File: src/rtl/ara_inval_buffer.sv
// ara_inval_buffer
// Buffers cache-line invalidations from the coprocessor-side AXI filter
// and delivers them to CVA6. Requests to a line that is already queued are
// coalesced instead of pushed, and a saturating counter tracks how often
// that happens.
module ara_inval_buffer #(
    parameter int unsigned Depth     = 4,
    parameter int unsigned AddrWidth = 64,
    parameter int unsigned LineBytes = 16,
    parameter int unsigned CntWidth  = 32
) (
    input  logic                 clk_i,
    input  logic                 rst_ni,
    input  logic                 en_i,
    input  logic                 clr_cnt_i,
    input  logic [AddrWidth-1:0] inval_addr_i,
    input  logic                 inval_valid_i,
    output logic                 inval_ready_o,
    output logic [AddrWidth-1:0] inval_addr_o,
    output logic                 inval_valid_o,
    input  logic                 inval_ready_i,
    output logic                 busy_o,
    output logic [CntWidth-1:0]  coalesce_cnt_o
);

    localparam int unsigned IdxW    = (Depth > 1) ? $clog2(Depth) : 1;
    localparam int unsigned PtrW    = IdxW + 1;
    localparam int unsigned OffsetW = (LineBytes > 1) ? $clog2(LineBytes) : 0;

    localparam logic [AddrWidth-1:0] LineMask = ~((AddrWidth'(1) << OffsetW) - AddrWidth'(1));
    localparam logic [CntWidth-1:0]  CntMax   = {CntWidth{1'b1}};
    localparam logic [CntWidth-1:0]  CntOne   = CntWidth'(1);

    logic [AddrWidth-1:0] entry_addr_q  [Depth];
    logic [Depth-1:0]     entry_valid_q;
    logic [PtrW-1:0]      wr_ptr_q;
    logic [PtrW-1:0]      rd_ptr_q;
    logic [CntWidth-1:0]  coalesce_cnt_q;

    logic [IdxW-1:0]      wr_idx;
    logic [IdxW-1:0]      rd_idx;
    logic                 empty;
    logic                 full;
    logic [AddrWidth-1:0] line_addr;
    logic                 in_hs;
    logic                 out_hs;
    logic                 match;
    logic                 do_coalesce;
    logic                 do_push;

    assign wr_idx = wr_ptr_q[IdxW-1:0];
    assign rd_idx = rd_ptr_q[IdxW-1:0];
    assign empty  = (wr_ptr_q == rd_ptr_q);
    assign full   = (wr_ptr_q[PtrW-1] != rd_ptr_q[PtrW-1]) &&
                    (wr_ptr_q[IdxW-1:0] == rd_ptr_q[IdxW-1:0]);

    assign line_addr = inval_addr_i & LineMask;

    // Ready depends only on stored occupancy, never on the CVA6 side ready.
    assign inval_ready_o = !full;
    assign in_hs         = inval_valid_i && inval_ready_o;

    assign inval_valid_o = !empty;
    assign inval_addr_o  = empty ? '0 : entry_addr_q[rd_idx];
    assign busy_o        = !empty;
    assign out_hs        = inval_valid_o && inval_ready_i;

    // Look for a queued copy of the line; the head leaving this cycle does not
    // count, since a write after an in-flight invalidation needs a fresh one.
    always_comb begin
        match = 1'b0;
        for (int i = 0; i < Depth; i++) begin
            if (entry_valid_q[i] && (entry_addr_q[i] == line_addr) &&
                !(out_hs && (rd_idx == IdxW'(i)))) begin
                match = 1'b1;
            end
        end
    end

    assign do_coalesce = in_hs && en_i && match;
    assign do_push     = in_hs && en_i && !match;

    // FIFO storage and pointer update; push and pop may both happen in one cycle.
    always_ff @(posedge clk_i or negedge rst_ni) begin
        if (!rst_ni) begin
            wr_ptr_q      <= '0;
            rd_ptr_q      <= '0;
            entry_valid_q <= '0;
            for (int i = 0; i < Depth; i++) begin
                entry_addr_q[i] <= '0;
            end
        end else begin
            if (out_hs) begin
                entry_valid_q[rd_idx] <= 1'b0;
                rd_ptr_q              <= rd_ptr_q + PtrW'(1);
            end
            if (do_push) begin
                entry_valid_q[wr_idx] <= 1'b1;
                entry_addr_q[wr_idx]  <= line_addr;
                wr_ptr_q              <= wr_ptr_q + PtrW'(1);
            end
        end
    end

    // Saturating coalesce counter; clear wins over a same-cycle increment.
    always_ff @(posedge clk_i or negedge rst_ni) begin
        if (!rst_ni) begin
            coalesce_cnt_q <= '0;
        end else if (clr_cnt_i) begin
            coalesce_cnt_q <= '0;
        end else if (do_coalesce && (coalesce_cnt_q != CntMax)) begin
            coalesce_cnt_q <= coalesce_cnt_q + CntOne;
        end
    end

    assign coalesce_cnt_o = coalesce_cnt_q;

endmodule

File: config.mk
export PLATFORM = ihp-sg13g2
export DESIGN_NAME = ara_inval_buffer
export DESIGN_NICKNAME = d
export VERILOG_FILES = /design/src/rtl/ara_inval_buffer.sv
export SDC_FILE = /design/constraint.sdc
export NUM_CORES = 1
export LEC_CHECK = 0
export BUFFER_PORTS_ARGS = -buffer_cell sg13g2_buf_2
export CAP_MARGIN = 20
export CORE_ASPECT_RATIO = 1.25
export CORE_UTILIZATION = 40
export CTS_BUF_LIST = sg13g2_buf_16
export CTS_CLUSTER_SIZE = 7
export DETAILED_ROUTE_END_ITERATION = 8
export PLACE_DENSITY = 0.57
export SYNTH_ARGS = -nofsm -noshare
export SYNTH_HDL_FRONTEND = slang
export SYNTH_SLANG_ARGS = --single-unit
File: constraint.sdc
create_clock -name clk_i -period 3.9 [get_ports clk_i]
set_clock_uncertainty 0.1 [all_clocks]
set_input_delay 0.78 -clock clk_i [delete_from_list [all_inputs] [get_ports clk_i]]
set_output_delay 0.78 -clock clk_i [all_outputs]
set_load 0.01 [all_outputs]
======== Yosys cells after proc, flatten, opt, wreduce, memory -nomap -nowiden ========
Index checks and enable logic that the tools add are counted.
word-level totals
  input port bits ......................... 70
  register bits ........................... 298
  output and inout bits ................... 99
operators by class
  multiplexer cells ....................... 19
  reduce and logical (&&, ||, !) cells .... 31
  bitwise logic cells ..................... 5
  $add $sub $neg .......................... 3
  equal/unequal tests ..................... 11
  $lt $le $gt $ge ......................... 7
operator list
  operator                                                    number
  bitwise mux 256 bit                                         1
  == test 64 bit                                              4
  two-way mux 64 bit                                          4
  binary-select mux 64 bit (select 2 bit)                     1
  demux 64 bit (select 2 bit)                                 1
  two-way mux 32 bit                                          2
  adder 32 x 1 -> 32 bit, second input constant               1
  != test 32 bit, second input constant                       1
  logical AND 1 bit                                           22
  two-way mux 4 bit                                           2
  logical NOT 1 bit                                           7
  adder 3 x 1 -> 3 bit, second input constant                 2
  >= comparator 3 bit, second input constant                  2
  less-than comparator 2 x 3 -> 1 bit, second input constant  2
  two-way mux 1 bit                                           6
  NOT 2 -> 3 bit                                              2
  bitwise AND 4 bit                                           1
  demux 1 bit (select 2 bit)                                  2
  == test 2 bit, second input constant                        2
  >= comparator 2 x 1 -> 1 bit, second input constant         2
  NOT 4 bit                                                   1
  OR 4 bit                                                    1
  == test 3 bit                                               1
  less-than comparator 3 x 1 -> 1 bit, second input constant  1
  other kinds (5)                                             5

======== Depth between registers and ports, before layout ========
Gate-level depths: netlist of the first run.
  depth after elaboration ................. 14
  depth in mapped cells ................... 16
  depth with buffers taken out ............ 9

======== Least setup slack after synthesis of the first run ========
Ideal clock, no wire load.
  path kind ............................... input -> register
  start point ............................. input inval_addr_i[10]
  end point ............................... register entry_addr_q[100] in the netlist's numbering
  arrival time ............................ 2,206 ps
  cell stages on the path ................. 12
  setup slack ............................. 1,472 ps
  data required time ...................... 3,678 ps
  cells stage by stage .................... buf_2 > xor2_1 > nor4_1 > nand4_1 > nor4_1 > a22oi_1 > and2_1 > buf_8 > nand4_1 > buf_4 > buf_16 > mux2_1
between the ends
  longest elaborated chain between the ends .. 9
  elaborated cells between the ends (all ways) .. 18
  classes of those cells .................. eq/ne: 4; mux: 4; reduce/logical: 10
RTL lines
  what                            line  source
  start, declared                 16    input logic [AddrWidth-1:0] inval_addr_i,
  == test 64 bit                  73    if (entry_valid_q[i] && (entry_addr_q[i] == line_addr) &&
  logical AND 1 bit (2 in a row)  73
  two-way mux 1 bit (3 in a row)  73
  two-way mux 1 bit *             73
  logical NOT 1 bit *             81    assign do_push = in_hs && en_i && !match;
  logical AND 1 bit *             81
  end signal, assigned by index   99    entry_addr_q[wr_idx] <= line_addr;
  end, declared                   34    logic [AddrWidth-1:0] entry_addr_q [Depth];
Every way passes the cells marked *; elsewhere a longest branch is shown, timed or not.
A chain may end at the register's enable or synchronous reset.

======== Final worst setup path of the first run ========
  start point ............................. input inval_addr_i[50]
  end point ............................... register entry_addr_q[35] in the netlist's numbering
The elaborated chain is that of the path after synthesis.

==> results of run 1 <==
## power groups by stage
stage	clock [mW]	sequential, mW	combinational (mW)
finish	3.14	6.42	4.74
global route	3.26	6.54	5.14
CTS	3.16	6.42	4.83
detailed placement	0	6.45	4.80
global placement	0	6.41	4.81
floorplan	0	6.20	3.40
## final timing paths
check	startpoint	to	slack (ps)
setup reg to reg	wr_ptr_q[1]	entry_addr_q[35]	940
setup / recovery	inval_addr_i[50]	entry_addr_q[35]	520
hold reg to reg	rd_ptr_q[2]	rd_ptr_q[2]	190
max in group asynchronous	rst_ni	entry_addr_q[160]	2060
hold / removal	rd_ptr_q[2]	rd_ptr_q[2]	190
min in group asynchronous	rst_ni	entry_addr_q[227]	850
## worst max-delay path: stages
cell and delay, ps:
buf_2 130, xor2_1 300, nor4_1 210, nand4_1 100, nor4_1 90, a22oi_1 190, and2_1 200, nand4_1 820
buf_8 280, buf_2 170, mux2_1 160
## metrics by stage
step	utilization [%]	worst slack, ps	power, mW	std cells	hold slack [ps]
3_3_place_gp	40.7	260	11.2	1471	179
6_report	44.3	524	14.3	1529	191
4_1_cts	44.3	582	14.4	1529	192
5_1_grt	44.3	427	14.9	1529	213
2_1_floorplan	-	1470	9.60	1323	168
3_5_place_dp	40.7	268	11.2	1471	182
## cells by family after synthesis
kind of cell              Yosys count  synth area share, %
muxes                             321                 23.4
DFF                               282                 46.1
and+or+nand+nor                   272                 8.87
xor gates and xnor gates          249                 12.1
buffers and inverters             170                 8.70
AOI/OAI and AO/OA                  25                0.865
other                               1               0.0242
## registers in the layout (all words and copies together) (netlist names)
signal          cells
entry_addr_q      240
entry_valid_q       4
wr_ptr_q            3
rd_ptr_q            3
coalesce_cnt_o     32
## layer usage
layer / share of wire, % / wire (µm) / GRT usage, % / vias to the layer above
Metal5: 0 / 0 / 0 / -
Metal4: 1.7 / 1170 / 0.150 / 0
Metal3: 45 / 30200 / 14.7 / 144
Metal2: 53 / 35900 / 22.3 / 5145
Metal1: - / - / - / 5317
## layout make-up
| class | count | area share (%) |
|---|---|---|
| sequential | 282 | 42.2 |
| clock buffer | 58 | 8.04 |
| inverter | 18 | 0.316 |
| tie | 4 | 0.0887 |
| multi-input combinational | 867 | 41.4 |
| timing repair buffer | 300 | 7.96 |
## cell usage in the layout (no fill, tap or decap)
master	n
inv_1	17
a21oi_1	12
nand4_1	34
nand2_1	3
mux2_1	261
o21ai_1	4
nand3_1	25
or2_1	2
buf_8	5
a22oi_1	2
a21o_1	5
and2_1	74
nor2b_1	21
mux4_1	60
or3_1	1
xnor2_1	6
nor3_2	1
nand2b_1	5
xor2_1	243
nor4_1	65
buf_2	171
nor3_1	5
buf_16	58
buf_1	119
tielo	4
and4_1	6
inv_4	1
dfrbpq_1	282
buf_4	5
and3_1	5
nor2_1	25
a221oi_1	2
==> impl_results.md, run 1 <==
* Run status: completed
* Synth top cells by count: dfrbpq_1, mux2_1, xor2_1
* CP max FO at 8
* Max Cap Violations at 0
* Net Sw Frac at 26.8%
* Vias per cell at 6.94
* NumNets Final at roughly 1600
* Register area at 0.0138 mm²
* Hold crit path type: reg2reg
* Drc violations at 0
* Post-route cell area at 0.0327 mm²
* Root Buffer Master: buf_16
* Layout cell share with drive strength beyond 1 at 15.8%
* Reg clk slew, reported paths at around 20 ps
* Sequential share of the synthesized area at 46.1%
* Critical path class: in2reg
* Worst r2r path cells at 12
* # hold bufs at CTS at 0
* TritonCTS clock tree: done
* Initial DRT Pass Iterations at 5
* Leak at 2820 nW
* Cell accounting for the most synthesized area: dfrbpq_1
* RePlAce Congestion at 0.486
* Tcrit/Tclk final at 86.6%
* Yosys warns at 1
* Initial antenna violation count at 0
* Port buffer count at 160
* Final setup vio count at 0
* CP Capture Type: flip-flop
* Data required, critical path at 3960 ps
* Sw Pwr at 3.84 mW
* Die X-Extent at 280 µm
* Internal at 10.5 mW
* Clock power frac at 22.0%
* Tap cell count at 0
* P&R area growth vs syn at 9.19%
* Top-count cell post-synth: dfrbpq_1
* Wire length per cell at 44.0 µm
* Core area at 0.0739 mm²
* Cell variety after synth at 32
* Postcts setup bufs at 0
* Final ANT Viol Nets at 0
* Area of the multi-input gates at 0.0136 mm²
* Worst skew pair latency at between 200 and 300 ps
* Grt total ovfl at 0
* Cells after synthesis at between 1000 and 1500
* Hpwl dp at 53400 µm
* Crit path DAT at 3430 ps
* Global-route wire length before repair at between 90000 and 100000 µm
* Ys flop type: dfrbpq_1
* Max-fanout violation count at 0
* Actual slew at the worst max-slew pin at ~1000 ps
* Setup crit start kind: input port
* Logic pwr share at 33.1%
* Avg Cell Area, Syn at 22.7 µm²
* Hold path depth at 1
* Starting Density at 40.6%
* Placement Rows at 80
* Fin Setup TNS at 0 ps
* Worst-case clock buffer depth at 3
* Peak VDD IR at around 0.0073 V
* Filler Cell Count at between 4000 and 5000
* H-tree lvl count at 3
* Die area at between 0.09 and 0.1 mm²
* Max Clk Rate at 0.296 GHz
* RSZ-0062 raised after global routing: false
* Number of global-route vias before repair at around 11000
* Placed cell area at around 0.03 mm²
* Slew HR at between 60% and 70%
* Post-layout min period at 3380 ps
* Die height at 341 µm
* Count of state elements after synthesis at 282
* GRT Util Overall at 9.13%
* Post-synthesis cell area at 0.0300 mm²
* Proportion of netlist area held by the largest area contributor at 46.1%
* Total number of vias at 10606
* Final-report hold violation count at 0
* P per Cell Area at 437 mW/mm²
* Pin count of the biggest net entering global routing at 9
* N_diodes at 0
* IO Count at around 170
* Drt first-iter violations at 546
* Routed WL at 67300 µm
* Max Slew Vio Count at 0
* Cts bufs inserted at 50
* Total clock sinks at 282
* Most area-consuming cells after synthesis: dfrbpq_1, mux2_1, xor2_1
* CTS resizes at 0
* Seq pwr share at 44.9%
No activity file was read; power rests on OpenSTA's default activity.
==> run 2, diff against run 1 <==
- CORE_MARGIN: default -> 35
==> impl_results.md, run 2 (synthesized netlist as in run 1, its figures left out) <==
* Tap cell count at 0 (unchanged)
* Leak at 2830 nW (+0.39%)
* Drc violations at 0 (unchanged)
* Max-fanout violation count at 0 (unchanged)
* Postcts setup bufs at 0 (unchanged)
* Global-route wire length before repair at 99300 µm (+3.8%)
* Reg clk slew, reported paths at 20 ps (about the same)
* Fin Setup TNS at 0 ps (unchanged)
* NumNets Final at 1590 (-0.19%)
* IO Count at 169 (unchanged)
* Clock power frac at 21.9% (about the same)
* RSZ-0062 raised after global routing: false
* Metal3 WL at 34200 µm (+13%)
* Max Cap Violations at 0 (unchanged)
* Delay-heaviest family, CP: simple AND/OR/NAND/NOR gates
* Net Sw Frac at 27.3% (+0.42 points)
* Core area at 0.0740 mm² (+0.20%)
* Hpwl dp at 56200 µm (+5.3%)
* N_diodes at 0 (unchanged)
* Tcrit/Tclk final at 83.5% (-3.0 points)
* RePlAce Congestion at 0.530 (+9.2%)
* DRT Metal2 WL at 35400 µm (-1.5%)
* Hold crit path type: reg2reg
* Slew HR at 64.3% (+3.9 points)
* Grt total ovfl at 0 (unchanged)
* Cts bufs inserted at 50 (unchanged)
* Final core utilization at 44.2% (-0.12 points)
* Number of global-route vias before repair at 11505 (+1.1%)
* Critical path class: in2reg
* Routed WL at 70700 µm (+5.0%)
* WP buf/inv at 3 (unchanged)
* Crit path max-delay cell type: nand4_1
* Post-layout min period at 3260 ps (-119 ps)
* Worst r2r path cells at 9 (-3)
* Pin count of the biggest net entering global routing at 9 (unchanged)
* Total clock sinks at 282 (unchanged)
* Max Slew Vio Count at 0 (unchanged)
* Most common cell after layout, fill and taps aside: dfrbpq_1
* Actual slew at the worst max-slew pin at 894 ps (-98.4 ps)
* Crit path DAT at 3310 ps (-120 ps)
* Data required, critical path at 3950 ps (about the same)
* Peak VDD IR at 0.00446 V (-39%)
* Run status: completed
* P per Cell Area at 439 mW/mm² (+0.64%)
* Crit. path cell count at 11 (unchanged)
* Wire length per cell at 46.3 µm (+5.2%)
* Crit-path max cell delay at 730 ps (-90 ps)
* Final ANT Viol Nets at 0 (unchanged)
* CP Capture Type: flip-flop
* Layout cell share with drive strength beyond 1 at 15.9% (+0.097 points)
* H-tree lvl count at 3 (unchanged)
* TritonCTS clock tree: done
* Placed cell area at 0.0301 mm² (about the same)
* Starting Density at 40.5% (-0.080 points)
* Hold path depth at 1 (unchanged)
* Setup crit start kind: input port
* Final setup vio count at 0 (unchanged)
* P&R area growth vs syn at 9.11% (about the same)
* Wire length on Metal4 at 1120 µm (-4.3%)
* CTS resizes at 0 (unchanged)
* Die area at 0.118 mm² (+24%)
* Worst-case clock buffer depth at 3 (unchanged)
* Worst skew pair latency at 280 ps (about the same)
* Sw Pwr at 3.92 mW (+2.1%)
* Finished Layout Cells at 1526 (-0.20%)
* Die X-Extent at 315 µm (+13%)
* Cells along the critical path: buf_2, xor2_1, nor4_1, nand4_1, nor4_1, a22oi_1, and2_1, nand4_1, buf_8, buf_2, mux2_1
* Internal at 10.5 mW (about the same)
* Seq pwr share at 44.6% (-0.3 points)
* Post-route cell area at 0.0327 mm² (about the same)
* Largest register FFs at 240 (unchanged)
* Drt first-iter violations at 540 (-1.1%)
* Logic pwr share at 33.5% (+0.4 points)
* Vias per cell at 6.84 (-1.5%)
* Die height at 376 µm (+10%)
* CP max FO at 8 (unchanged)
* Total number of vias at 10431 (-1.7%)
* Initial DRT Pass Iterations at 4 (-1)
* Final-report hold violation count at 0 (unchanged)
* GRT Util Overall at 7.65% (-1.5 points)
* Hold Slack at 195 ps (+3.77 ps)
* Most frequent cells in the layout: dfrbpq_1, mux2_1, xor2_1
* # placed instances at 1468 (-0.20%)
* Placement Rows at 80 (unchanged)
* Reg with most FFs: entry_addr_q
* # hold bufs at CTS at 0 (unchanged)
* Root Buffer Master: buf_16
* Port buffer count at 160 (unchanged)
* Max Clk Rate at 0.307 GHz (+3.6%)
* Initial antenna violation count at 0 (unchanged)
[run 2: cell types whose count changed in the layout (fill, tap and decap cells not counted), sizes merged]
cell,change
buf,-3
[run 2: power groups by stage]
stage	clock network, mW	registers (mW)	logic [mW]
floorplan	0	6.20	3.40
global placement	0	6.42	4.88
finish	3.15	6.41	4.82
global route	3.27	6.54	5.23
CTS	3.16	6.42	4.92
detailed placement	0	6.45	4.88
[run 2: path summary, 6_finish.rpt]
kind,from,to,slack (ps)
worst max register to register,rd_ptr_q[1],entry_addr_q[178],910
min in group asynchronous,rst_ni,entry_addr_q[231],880
max in group asynchronous,rst_ni,entry_addr_q[121],1960
worst min-delay path,rd_ptr_q[2],rd_ptr_q[2],190
worst max-delay path,inval_addr_i[50],entry_addr_q[178],640
worst min register to register,rd_ptr_q[2],rd_ptr_q[2],190
[run 2: cell type report]
cell class                 instances  area, µm²
clock buffer                      58       2630
fill                            4216      41300
inverter                          18        103
multi-input combinational        867      13600
sequential                       282      13800
tie                                4       29.0
timing repair buffer             297       2580
[run 2: worst reg2reg max path: stages (launching register included)]
cell	delay (ps)
dfrbpq_1	330
buf_1	300
nand4_1	260
and2_1	150
a22oi_1	170
and2_1	220
nand4_1	730
buf_8	260
buf_2	180
mux2_1	170
[run 2: routing by layer]
layer	vias up	global-route usage (%)	part of all wire, %
Metal1	5300	-	-
Metal2	5021	17.5	50
Metal3	110	13.3	48
Metal4	0	0.205	1.6
Metal5	-	0	0
[run 2: per-stage QoR]
stage / worst slack, ps / power (mW)
floorplan: 1470 / 9.60
global placement: 318 / 11.3
detailed placement: 299 / 11.3
CTS: 604 / 14.5
global route: 469 / 15.0
finish: 642 / 14.4
